--- config.mk ---
export PLATFORM = ihp-sg13g2
export DESIGN_NAME = mem_port_arbiter
export DESIGN_NICKNAME = d
export VERILOG_FILES = /design/src/rtl/mem_port_arbiter.sv
export SDC_FILE = /design/constraint.sdc
export NUM_CORES = 1
export LEC_CHECK = 0
export BUFFER_PORTS_ARGS = -buffer_cell sg13g2_buf_2
export CORE_MARGIN = 20
export CORE_UTILIZATION = 45
export DETAILED_ROUTE_END_ITERATION = 8
export GPL_ROUTABILITY_DRIVEN = 0
export MAX_ROUTING_LAYER = Metal4
export PLACE_DENSITY_LB_ADDON = 0.12
export SYNTH_ARGS = -nofsm -noshare
export SYNTH_HDL_FRONTEND = slang
export SYNTH_SLANG_ARGS = --single-unit
export TNS_END_PERCENT = 1
--- constraint.sdc ---
create_clock -name clk -period 3.75 [get_ports clk]
set_input_delay 0.1875 -clock clk [delete_from_list [all_inputs] [get_ports clk]]
set_output_delay 0.1875 -clock clk [all_outputs]
set_load 0.05 [all_outputs]
--- src/rtl/mem_port_arbiter.sv ---
// mem_port_arbiter
//   Shares a single memory port between the instruction-fetch requester and
//   the data-access requester. Each access is a req/ack handshake. A counter
//   bounds the wait for mem_ack. Stall outputs freeze the pipeline registers
//   that feed a requester until its access completes.
//
// Ports
//   clk, reset              clock, synchronous active-high reset
//   i_req/i_addr            fetch request and address (held until i_done)
//   i_rdata/i_done          fetched word and one-cycle completion pulse
//   d_req/d_we/d_type       data request, store flag and size/sign code
//   d_addr/d_wdata          data address and store data (held until d_done)
//   d_rdata/d_done          load data and one-cycle completion pulse
//   bus_err                 pulses with the done of a timed-out access
//   mem_req/mem_we/mem_type registered memory request, write enable, size
//   mem_addr/mem_wdata      registered memory address and write data
//   mem_ack/mem_rdata       memory completion and read data (used in BUSY only)
//   stall_if/stall_mem      combinational stalls for PC/IF_ID and EX_MEM/MEM_WB
module mem_port_arbiter #(
    parameter int ADDR_W  = 64,
    parameter int DATA_W  = 64,
    parameter int MTYPE_W = 3,
    parameter int TIMEOUT = 255
) (
    input  logic               clk,
    input  logic               reset,
    input  logic               i_req,
    input  logic [ADDR_W-1:0]  i_addr,
    output logic [DATA_W-1:0]  i_rdata,
    output logic               i_done,
    input  logic               d_req,
    input  logic               d_we,
    input  logic [MTYPE_W-1:0] d_type,
    input  logic [ADDR_W-1:0]  d_addr,
    input  logic [DATA_W-1:0]  d_wdata,
    output logic [DATA_W-1:0]  d_rdata,
    output logic               d_done,
    output logic               bus_err,
    output logic               mem_req,
    output logic               mem_we,
    output logic [MTYPE_W-1:0] mem_type,
    output logic [ADDR_W-1:0]  mem_addr,
    output logic [DATA_W-1:0]  mem_wdata,
    input  logic               mem_ack,
    input  logic [DATA_W-1:0]  mem_rdata,
    output logic               stall_if,
    output logic               stall_mem
);

    localparam logic [1:0] ST_IDLE = 2'd0;
    localparam logic [1:0] ST_BUSY = 2'd1;
    localparam logic [1:0] ST_DONE = 2'd2;

    // Owner / last_grant encoding: 0 = instruction fetch, 1 = data access.
    localparam logic OWN_INSTR = 1'b0;
    localparam logic OWN_DATA  = 1'b1;

    // Counter only ever reaches TIMEOUT-1.
    localparam int                 CNT_W      = (TIMEOUT > 1) ? $clog2(TIMEOUT) : 1;
    localparam logic [CNT_W-1:0]   CNT_LAST   = CNT_W'(TIMEOUT - 1);
    localparam logic [MTYPE_W-1:0] FETCH_TYPE = MTYPE_W'(3);

    logic [1:0]         state_reg, state_next;
    logic               owner_reg;
    logic               last_grant_reg;
    logic [CNT_W-1:0]   cnt_reg;
    logic               bus_err_reg;
    logic               mem_req_reg;
    logic               mem_we_reg;
    logic [MTYPE_W-1:0] mem_type_reg;
    logic [ADDR_W-1:0]  mem_addr_reg;
    logic [DATA_W-1:0]  mem_wdata_reg;

    logic grant_valid;
    logic grant_data;
    logic ack_hit;
    logic timeout_hit;
    logic complete;

    // Arbitration: a lone requester wins; on a tie the requester that was
    // not granted last time wins.
    always_comb begin
        grant_valid = i_req | d_req;
        if (i_req && d_req) begin
            grant_data = (last_grant_reg != OWN_DATA);
        end else begin
            grant_data = d_req;
        end
    end

    // An ack in the final allowed cycle takes precedence over the timeout.
    assign ack_hit     = (state_reg == ST_BUSY) && mem_ack;
    assign timeout_hit = (state_reg == ST_BUSY) && !mem_ack && (cnt_reg == CNT_LAST);
    assign complete    = ack_hit || timeout_hit;

    always_comb begin
        state_next = state_reg;
        case (state_reg)
            ST_IDLE: if (grant_valid) state_next = ST_BUSY;
            ST_BUSY: if (complete)    state_next = ST_DONE;
            ST_DONE: state_next = ST_IDLE;
            default: state_next = ST_IDLE;
        endcase
    end

    always_ff @(posedge clk) begin
        if (reset) begin
            state_reg      <= ST_IDLE;
            owner_reg      <= OWN_INSTR;
            last_grant_reg <= OWN_INSTR;
            cnt_reg        <= '0;
            bus_err_reg    <= 1'b0;
            mem_req_reg    <= 1'b0;
            mem_we_reg     <= 1'b0;
            mem_type_reg   <= '0;
            mem_addr_reg   <= '0;
            mem_wdata_reg  <= '0;
        end else begin
            state_reg <= state_next;
            case (state_reg)
                ST_IDLE: begin
                    if (grant_valid) begin
                        mem_req_reg    <= 1'b1;
                        owner_reg      <= grant_data;
                        last_grant_reg <= grant_data;
                        cnt_reg        <= '0;
                        if (grant_data) begin
                            mem_we_reg    <= d_we;
                            mem_type_reg  <= d_type;
                            mem_addr_reg  <= d_addr;
                            mem_wdata_reg <= d_wdata;
                        end else begin
                            mem_we_reg    <= 1'b0;
                            mem_type_reg  <= FETCH_TYPE;
                            mem_addr_reg  <= i_addr;
                            mem_wdata_reg <= '0;
                        end
                    end
                end
                ST_BUSY: begin
                    if (complete) begin
                        mem_req_reg <= 1'b0;
                        bus_err_reg <= timeout_hit;
                    end else begin
                        cnt_reg <= cnt_reg + CNT_W'(1);
                    end
                end
                ST_DONE: begin
                    bus_err_reg <= 1'b0;
                end
                default: begin
                    bus_err_reg <= 1'b0;
                end
            endcase
        end
    end

    // Per-requester completion pulse and read-data holding register.
    // Index 0 is the fetch side, index 1 the data side.
    logic [1:0]        done_vec;
    logic [DATA_W-1:0] rdata_vec [2];

    for (genvar gi = 0; gi < 2; gi++) begin : g_port
        localparam logic OWN = (gi == 1);

        logic              done_reg;
        logic [DATA_W-1:0] rdata_reg;

        always_ff @(posedge clk) begin
            if (reset) begin
                done_reg  <= 1'b0;
                rdata_reg <= '0;
            end else if (complete && (owner_reg == OWN)) begin
                done_reg  <= 1'b1;
                // A timed-out access returns zero data.
                rdata_reg <= ack_hit ? mem_rdata : '0;
            end else if (state_reg == ST_DONE) begin
                done_reg <= 1'b0;
            end
        end

        assign done_vec[gi]  = done_reg;
        assign rdata_vec[gi] = rdata_reg;
    end

    assign i_done    = done_vec[0];
    assign d_done    = done_vec[1];
    assign i_rdata   = rdata_vec[0];
    assign d_rdata   = rdata_vec[1];
    assign bus_err   = bus_err_reg;
    assign mem_req   = mem_req_reg;
    assign mem_we    = mem_we_reg;
    assign mem_type  = mem_type_reg;
    assign mem_addr  = mem_addr_reg;
    assign mem_wdata = mem_wdata_reg;

    // A data access blocks the whole front of the pipeline as well.
    assign stall_mem = d_req & ~d_done;
    assign stall_if  = (i_req & ~i_done) | stall_mem;

endmodule

==> results.cfg, run 1 <==
[worst_hold_path]
min-delay-start = d_type[0]
hold_path.class = in2reg
min_path_cells = 3
holdPathEnd = mem_type[0]$_SDFFE_PP0P_

[synthesis]
yosysSeqAreaShare = 0.605
synth_common_cells = dfrbpq_1 (275), nor2_1 (206), and2_1 (133), a21o_1 (130), a22oi_1 (66)
dominantRegCellSynth = dfrbpq_1
synth_area_per_cell_sq_um = 20.2
netlist_instances = 1105
yosysTopAreaCell = dfrbpq_1
syn_area_sq_um = 22300
yosysMostFrequentCell = dfrbpq_1
ys_top_cells_by_area = dfrbpq_1 (60%), a21o_1 (7.4%), nor2_1 (6.7%), and2_1 (5.4%), mux2_1 (5.2%)
ys_seq_elements = 275
synth_warnings = 1
synth_top_area_share = 0.605
synth_cell_type_count = 29

[sta]
setup_viol = 0
period_share = 0.521
fin_ws_ns = 1.80
drv_slew = 0
fmax_ghz = 0.512
hold_viol = 0
tightest_slew_ns = 0.477
drv_fanout = 0
rsz0062_at_grt = false
finalClockSkew_ns = 0.0101
relSlewSlack = 0.810
fin_crit_ns = 1.95
fin_setup_tns_ns = 0

[clock_network]
post-cts-setup-buffers = 0
cts_buffers = 44
cts_tree = built
cts_sinks = 275
clk_latency_ns = 0.30
path_clk_slew_ns = 0.03
post_cts_resize_count = 0
cts_buffer_depth = 3
cts_root_buf = buf_8
cts_hold_buf = 0
htreeDepth = 3

[detailed_routing]
routed_wl_um = 57100
detail-route-antenna-nets = 0
wl_per_cell_um = 28.9
drt-vias-per-instance = 5.15
drt_iter0_drc = 361
remaining_drc_errors = 0
dr.pass1.iters = 4
num_vias = 10172

[floorplan]
row_count = 58
fp.dieH_um = 262
start_util = 0.457
coreArea_sq_um = 48700
io_pins = 531
fp.dieArea_sq_um = 68900
taps = 0
die_width_um = 262

[worst_setup_path]
worst-r2r-setup-slack_ns = 1.80
r2r_end = d_rdata[61]$_SDFFE_PP0P_
critPathLaunchType = flop
crit_type = reg2reg
r2r_start = cnt_reg[3]$_SDFFE_PP0P_
cp-end-kind = flop
reg2regPathDepth = 9
worstPathArrival_ns = 2.13
path_max_fanout = 8
required_ns = 3.93

[final_layout]
fillers = 2485
layout-drive-gt1-share = 0.296
nets = 2235
area_delta_synth_final_pct = 37.5
antennaDiodeCount = 0

[global_route]
grt_usage = 0.144
grt_max_degree = 9
grt_overflow = 0
grt_pass1_wl_um = 82100
grt_antenna_before_repair = 0
grt_pass1_vias = 11193

[placed_design]
place_ws_ns = 1.80
port_buffers = 530
hpwl_um = 47900

[power_and_ir_drop]
peakVddDrop_mv = 5.60
leakage_nw = 1330
p_total_mw = 7.75
power_density_nw_per_um2 = 253

[outcome]
status = completed

[run]
maxCapViolations = 0
[worst max-delay path, cell delays in order, from the launching register on]
cell and delay, ns:
dfrbpq_1 0.24, and4_1 0.20, nand4_1 0.24, a21oi_2 0.21
a21oi_2 0.17, buf_1 0.15, buf_1 0.15, buf_1 0.16
buf_1 0.17, a21o_1 0.15
[layout make-up]
type                    instances  area [sq um]  share of cell area
inverters                      11          59.9             0.00195
clock buffers                  50          2070              0.0676
tie cells                     275          2000              0.0652
multi-input cells             725          7440               0.243
repair buffers                638          5590               0.183
flip-flops and latches        275         13500               0.440
[how the worst max path moves through the flow]
stage	slack, ns	start	cells past startpoint	to
2_1_floorplan	2.50	cnt_reg[3]$_SDFFE_PP0P_	9	d_rdata[10]$_SDFFE_PP0P_
3_3_place_gp	1.89	d_req	9	mem_addr[43]$_SDFFE_PP0P_
3_5_place_dp	1.80	cnt_reg[3]$_SDFFE_PP0P_	9	d_rdata[61]$_SDFFE_PP0P_
4_1_cts	1.79	cnt_reg[3]$_SDFFE_PP0P_	9	d_rdata[61]$_SDFFE_PP0P_
5_1_grt	1.62	cnt_reg[3]$_SDFFE_PP0P_	9	d_rdata[61]$_SDFFE_PP0P_
6_report	1.80	cnt_reg[3]$_SDFFE_PP0P_	9	d_rdata[61]$_SDFFE_PP0P_
[metrics by stage]
step	std cells	area (sq um)	hold slack [ns]	utilization
after floorplan	1379	24300	0.282	-
after global placement	1924	28600	0.289	0.586
after detailed placement	1924	28600	0.294	0.586
after CTS	1974	30600	0.0316	0.629
after global routing	1974	30600	0.0289	0.629
final	1974	30600	0.0621	0.629
[cells in the final DEF, fill, tap and decap left out, types with 6 or more instances in the layout]
| master | instances |
|---|---|
| and2_1 | 133 |
| nor2_1 | 206 |
| inv_1 | 11 |
| a21o_1 | 130 |
| nor4_1 | 6 |
| buf_8 | 9 |
| buf_16 | 41 |
| o21ai_1 | 10 |
| tiehi | 275 |
| mux2_1 | 64 |
| buf_1 | 108 |
| buf_2 | 530 |
| nand2_1 | 7 |
| dfrbpq_1 | 275 |
| nor3_1 | 65 |
| a22oi_1 | 66 |
| a21oi_1 | 9 |
[metal layers]
| metal | vias to the layer above | track usage | wire (um) |
|---|---|---|---|
| Metal2 | 4664 | 0.235 | 28600 |
| Metal5 | - | - | 0 |
| Metal1 | 5431 | - | - |
| Metal3 | 77 | 0.185 | 28000 |
| Metal4 | 0 | 0.000503 | 521 |
[report_power, final]
| group | switching [mW] | total (mW) | internal (mW) |
|---|---|---|---|
| Combinational | 0.589 | 0.885 | 0.295 |
| Clock | 0.872 | 2.63 | 1.76 |
| Sequential | 0.0574 | 4.24 | 4.18 |
[cells by family (layout without fill, tap and decap cells)]
family | Yosys count | in the layout | share of synthesized area
and+or+nand+nor | 442 | 442 | 0.165
AOI/OAI and AO/OA | 219 | 219 | 0.117
DFF | 275 | 275 | 0.605
other | 1 | 275 | 0.000326
muxes | 64 | 64 | 0.0521
buffers and inverters | 104 | 699 | 0.0611
(Power assumes the default switching activity.)
==> inputs of run 2 (changes only) <==
--- a/config.mk
+++ b/config.mk
@@ -5,6 +5,7 @@
 export SDC_FILE = /design/constraint.sdc
 export NUM_CORES = 1
 export LEC_CHECK = 0
+export ABC_AREA = 1
 export BUFFER_PORTS_ARGS = -buffer_cell sg13g2_buf_2
 export CORE_MARGIN = 20
 export CORE_UTILIZATION = 45
==> constraint.sdc (replaced) <==
create_clock -name clk -period 1.7 [get_ports clk]
set_input_delay 0.085 -clock clk [delete_from_list [all_inputs] [get_ports clk]]
set_output_delay 0.085 -clock clk [all_outputs]
set_load 0.05 [all_outputs]
==> results.cfg, run 2 <==
[outcome]
status = completed

[global_route]
grt_usage = 0.173
grt_pass1_wl_um = 103000
grt_pass1_vias = 13688
grt_antenna_before_repair = 0
grt_max_degree = 9
grt_overflow = 0

[clock_network]
htreeDepth = 3
clk_latency_ns = 0.31
path_clk_slew_ns = 0.03
cts_root_buf = buf_8
cts_buffer_depth = 3
cts_tree = built
cts_sinks = 275
cts_buffers = 44

[synthesis]
dominantRegCellSynth = dfrbpq_1
netlist_instances = 1265
synthMuxAreaShare = 0
synth-compound-area-share = 0.187
syn_area_sq_um = 23300
yosysTopAreaCell = dfrbpq_1
synth_comb_area_leader = compound AO/OA/AOI/OAI gates
synth-simple-area-share = 0.167
synth_warnings = 1
synth_cell_type_count = 22
ys_seq_elements = 275
yosysMostFrequentCell = dfrbpq_1
synth_xor_area_frac = 0
synth_area_per_cell_sq_um = 18.4
synth_top_area_share = 0.578
ys_top_cells_by_area = dfrbpq_1 (58%), a21oi_1 (6.6%), a21oi_2 (6.2%), nand3_1 (5.1%), nand2_2 (4.9%)
yosysSeqAreaShare = 0.578
synth_common_cells = dfrbpq_1 (275), a21oi_1 (169), nand3_1 (131), nand2_1 (112), nand2_2 (105)

[placed_design]
dp.cells = 2144
hpwl_um = 54000
port_buffers = 530

[worst_setup_path]
worstPathArrival_ns = 1.76
path_max_fanout = 8
crit_type = reg2reg
cp-end-kind = flop
required_ns = 1.89
critPathLaunchType = flop

[floorplan]
start_util = 0.460
die_width_um = 268
taps = 0
fp.dieH_um = 268
io_pins = 531
row_count = 59
coreArea_sq_um = 50600
fp.dieArea_sq_um = 71600

[final_layout]
fillers = 2233
multi_input_area_sq_um = 8240
regArea_sq_um = 13500
final_common_cell = buf_2
layout-drive-gt1-share = 0.337
instances_no_fill = 2438
nets = 2699
layout_common_cells = buf_2 (556), tiehi (275), dfrbpq_1 (274)
antennaDiodeCount = 0
area_delta_synth_final_pct = 55.2

[run]
maxCapViolations = 0

[detailed_routing]
num_vias = 13292
drt-vias-per-instance = 5.45
routed_wl_um = 71200
wl_per_cell_um = 29.2
remaining_drc_errors = 0
dr.pass1.iters = 5
detail-route-antenna-nets = 0
drt_iter0_drc = 696

[sta]
fmax_ghz = 0.639
fin_setup_tns_ns = 0
fin_crit_ns = 1.56
setup_viol = 0
drv_fanout = 0
relSlewSlack = 0.884
timing.hold.ws_ns = 0.0187
tightest_slew_ns = 0.292
hold_viol = 0
period_share = 0.920
drv_slew = 0
rsz0062_at_grt = false
finalClockSkew_ns = 0.00710

[power_and_ir_drop]
peakVddDrop_mv = 10.6
leakage_nw = 1210
p_total_mw = 17.7
power_density_nw_per_um2 = 489

[worst_hold_path]
hold_path.class = in2reg
run 2: where the power goes:
group          internal [mW]  switching [mW]
Combinational          0.973            1.51
Clock                   3.88            1.97
Sequential              9.20           0.146
run 2: logic make-up (layout without fill, tap and decap cells):
logic type / count (synthesis) / after routing
other cells: 1 / 275
compound gates: 406 / 406
simple gates: 446 / 446
buf+inv: 137 / 1036
flops: 275 / 275
run 2: worst max-delay path, stage by stage (launching register included):
cell and delay (ns):
dfrbpq_1 0.21, nor2_1 0.11, nand2_2 0.11, buf_2 0.13, buf_1 0.14, buf_1 0.16, a21oi_1 0.12, a21oi_1 0.09
dlygate4sd3_1 0.39
run 2: final timing paths:
path                            slack (ns)  depth (start not counted)                       from                         to
worst max-delay path                  0.14                          8  state_reg[1]$_SDFFE_PP0P_  mem_addr[35]$_SDFFE_PP0P_
worst min-delay path                  0.02                          3                 i_addr[46]  mem_addr[46]$_SDFFE_PP0P_
worst max register to register        0.14                          8  state_reg[1]$_SDFFE_PP0P_  mem_addr[35]$_SDFFE_PP0P_
worst min register to register        0.29                          2    cnt_reg[3]$_SDFFE_PP0P_    cnt_reg[3]$_SDFFE_PP0P_
run 2: cell type report:
type                       instances  share of cell area
multi-input combinational        852               0.228
timing repair buffer             966               0.284
clock buffer                      50              0.0573
inverter                          20             0.00326
sequential                       275               0.373
tie                              275              0.0552
run 2: what timing repair did:
item	4_1_cts	5_1_grt
endpoints found under the hold margin	260	2
resized for setup	0	11
endpoints found under the setup margin	0	33
hold buffers	242	2
setup buffers	0	0
run 2: per-layer routing:
| layer | vias up | GRT usage | wire length [um] |
|---|---|---|---|
| Metal3 | 429 | 0.193 | 30600 |
| Metal5 | - | - | 0 |
| Metal1 | 6667 | - | - |
| Metal2 | 6196 | 0.315 | 37300 |
| Metal4 | 0 | 0.00719 | 3320 |
run 2: per-stage QoR:
step | utilization | cell area, sq um | setup WS [ns]
5_1_grt | 0.714 | 36200 | 0.00737
2_1_floorplan | - | 25300 | 0.647
4_1_cts | 0.713 | 36100 | 0.0849
3_5_place_dp | 0.594 | 30100 | 0.313
6_report | 0.714 | 36200 | 0.135
3_3_place_gp | 0.594 | 30100 | 0.371
==> inputs of run 3 (changes only) <==
--- a/config.mk
+++ b/config.mk
@@ -8,11 +8,12 @@
 export ABC_AREA = 1
 export BUFFER_PORTS_ARGS = -buffer_cell sg13g2_buf_2
 export CORE_MARGIN = 20
-export CORE_UTILIZATION = 45
+export CORE_UTILIZATION = 40
 export DETAILED_ROUTE_END_ITERATION = 8
 export GPL_ROUTABILITY_DRIVEN = 0
 export MAX_ROUTING_LAYER = Metal4
 export PLACE_DENSITY_LB_ADDON = 0.12
+export SKIP_CTS_REPAIR_TIMING = 1
 export SYNTH_ARGS = -nofsm -noshare
 export SYNTH_HDL_FRONTEND = slang
 export SYNTH_SLANG_ARGS = --single-unit
==> results.cfg, run 3 (same netlist as run 2, synthesis figures left out) <==
[worst_setup_path]
cp-end-kind = flop
critPathLaunchType = flop
cp_cell_sequence = nor2_1 -> nand2_1 -> inv_2 -> buf_2 -> buf_1 -> o21ai_1 -> a21oi_1 -> dlygate4sd3_1
worstPathBufferInverterCount = 4
crit_slowest_cell = dlygate4sd3_1
worstPathArrival_ns = 1.72
crit_type = reg2reg
slowest_delay_ns = 0.37
critical-path-top-delay-family = buffers and inverters
path_max_fanout = 7
required_ns = 1.89

[sta]
fin_setup_tns_ns = 0
finalClockSkew_ns = 0.0135
hold_viol = 0
fmax_ghz = 0.650
setup_viol = 0
fin_crit_ns = 1.54
timing.hold.ws_ns = 0.00539
drv_slew = 0
drv_fanout = 0
period_share = 0.904
rsz0062_at_grt = false
tightest_slew_ns = 0.359
relSlewSlack = 0.857

[detailed_routing]
routed_wl_um = 69500
drt-vias-per-instance = 5.30
dr.pass1.iters = 4
num_vias = 12853
wl_per_cell_um = 28.7
wl_metal3_um = 29600
wl_metal4_um = 2770
wl_metal2_um = 37200
drt_iter0_drc = 742
highest_layer = Metal4
detail-route-antenna-nets = 0
remaining_drc_errors = 0

[clock_network]
path_clk_slew_ns = 0.03
cts_buffers = 44
htreeDepth = 3
cts_sinks = 275
cts_tree = built
cts_root_buf = buf_8
clk_latency_ns = 0.31
cts_buffer_depth = 3

[final_layout]
layout-drive-gt1-share = 0.339
antennaDiodeCount = 0
instances_no_fill = 2423
area_delta_synth_final_pct = 54.9
fillers = 2858
nets = 2684
layout_common_cells = buf_2 (546), dfrbpq_1 (275), tiehi (275)
fin_util = 0.629
final_common_cell = buf_2

[global_route]
grt_overflow = 0
grt_pass1_vias = 12569
grt_usage = 0.144
grt_antenna_before_repair = 0
grt_max_degree = 9
grt_pass1_wl_um = 94400

[power_and_ir_drop]
power_density_nw_per_um2 = 488
leakage_nw = 1620
p_total_mw = 17.6
peakVddDrop_mv = 8.35

[floorplan]
io_pins = 531
coreArea_sq_um = 57400
die_width_um = 281
fp.dieH_um = 281
taps = 0
start_util = 0.406
fp.dieArea_sq_um = 79100
row_count = 63

[worst_hold_path]
hold_path.class = in2reg

[run]
maxCapViolations = 0

[placed_design]
port_buffers = 530
dp.cells = 2140
hpwl_um = 54100

[outcome]
status = completed
-- run 3: cell types whose count changed in the layout (fill, tap and decap cells not counted) --
cell | previous run | this run
nand2_2 | 106 | 105
buf_8 | 10 | 17
dlygate4sd3_1 | 244 | 233
buf_2 | 556 | 546
buf_1 | 163 | 158
buf_4 | 2 | 6
nand2_1 | 111 | 112
dfrbpq_1 | 274 | 275
dfrbpq_2 | 1 | 0
-- run 3: per-stage QoR --
stage	area (sq um)	worst slack (ns)
6_report	36100	0.162
5_1_grt	36100	0.0351
4_1_cts	32300	0.284
3_5_place_dp	30200	0.278
3_3_place_gp	30200	0.313
2_1_floorplan	25300	0.647
-- run 3: path summary, 6_finish.rpt --
kind	from	endpoint	slack [ns]	cells after the start
setup reg to reg	state_reg[1]$_SDFFE_PP0P_	mem_addr[52]$_SDFFE_PP0P_	0.16	8
hold / removal	d_wdata[57]	mem_wdata[57]$_SDFFE_PP0P_	0.005	3
setup / recovery	state_reg[1]$_SDFFE_PP0P_	mem_addr[52]$_SDFFE_PP0P_	0.16	8
hold reg to reg	cnt_reg[3]$_SDFFE_PP0P_	cnt_reg[3]$_SDFFE_PP0P_	0.29	2
-- run 3: layout make-up --
class | count | area (sq um) | area share
Clock buffer | 50 | 2070 | 0.0574
Inverter | 20 | 118 | 0.00327
Multi-Input combinational cell | 852 | 8240 | 0.228
Sequential cell | 275 | 13500 | 0.373
Tie cell | 275 | 2000 | 0.0553
Timing Repair Buffer | 951 | 10200 | 0.282
-- run 3: per-layer routing --
layer,up-vias,track usage
Metal4,0,0.00461
Metal3,310,0.166
Metal2,5915,0.257
Metal5,-,-
Metal1,6628,-
-- run 3: report_power, final --
group          internal (mW)  switching (mW)  total [mW]
combinational          0.925            1.48        2.41
sequential              9.20           0.141        9.35
clock                   3.88            1.97        5.85
total                   14.0            3.59        17.6
-- run 3: tightest hold or removal path, stage by stage --
cell	delay (ns)
buf_2	0.06
a22oi_1	0.08
nor2_1	0.04
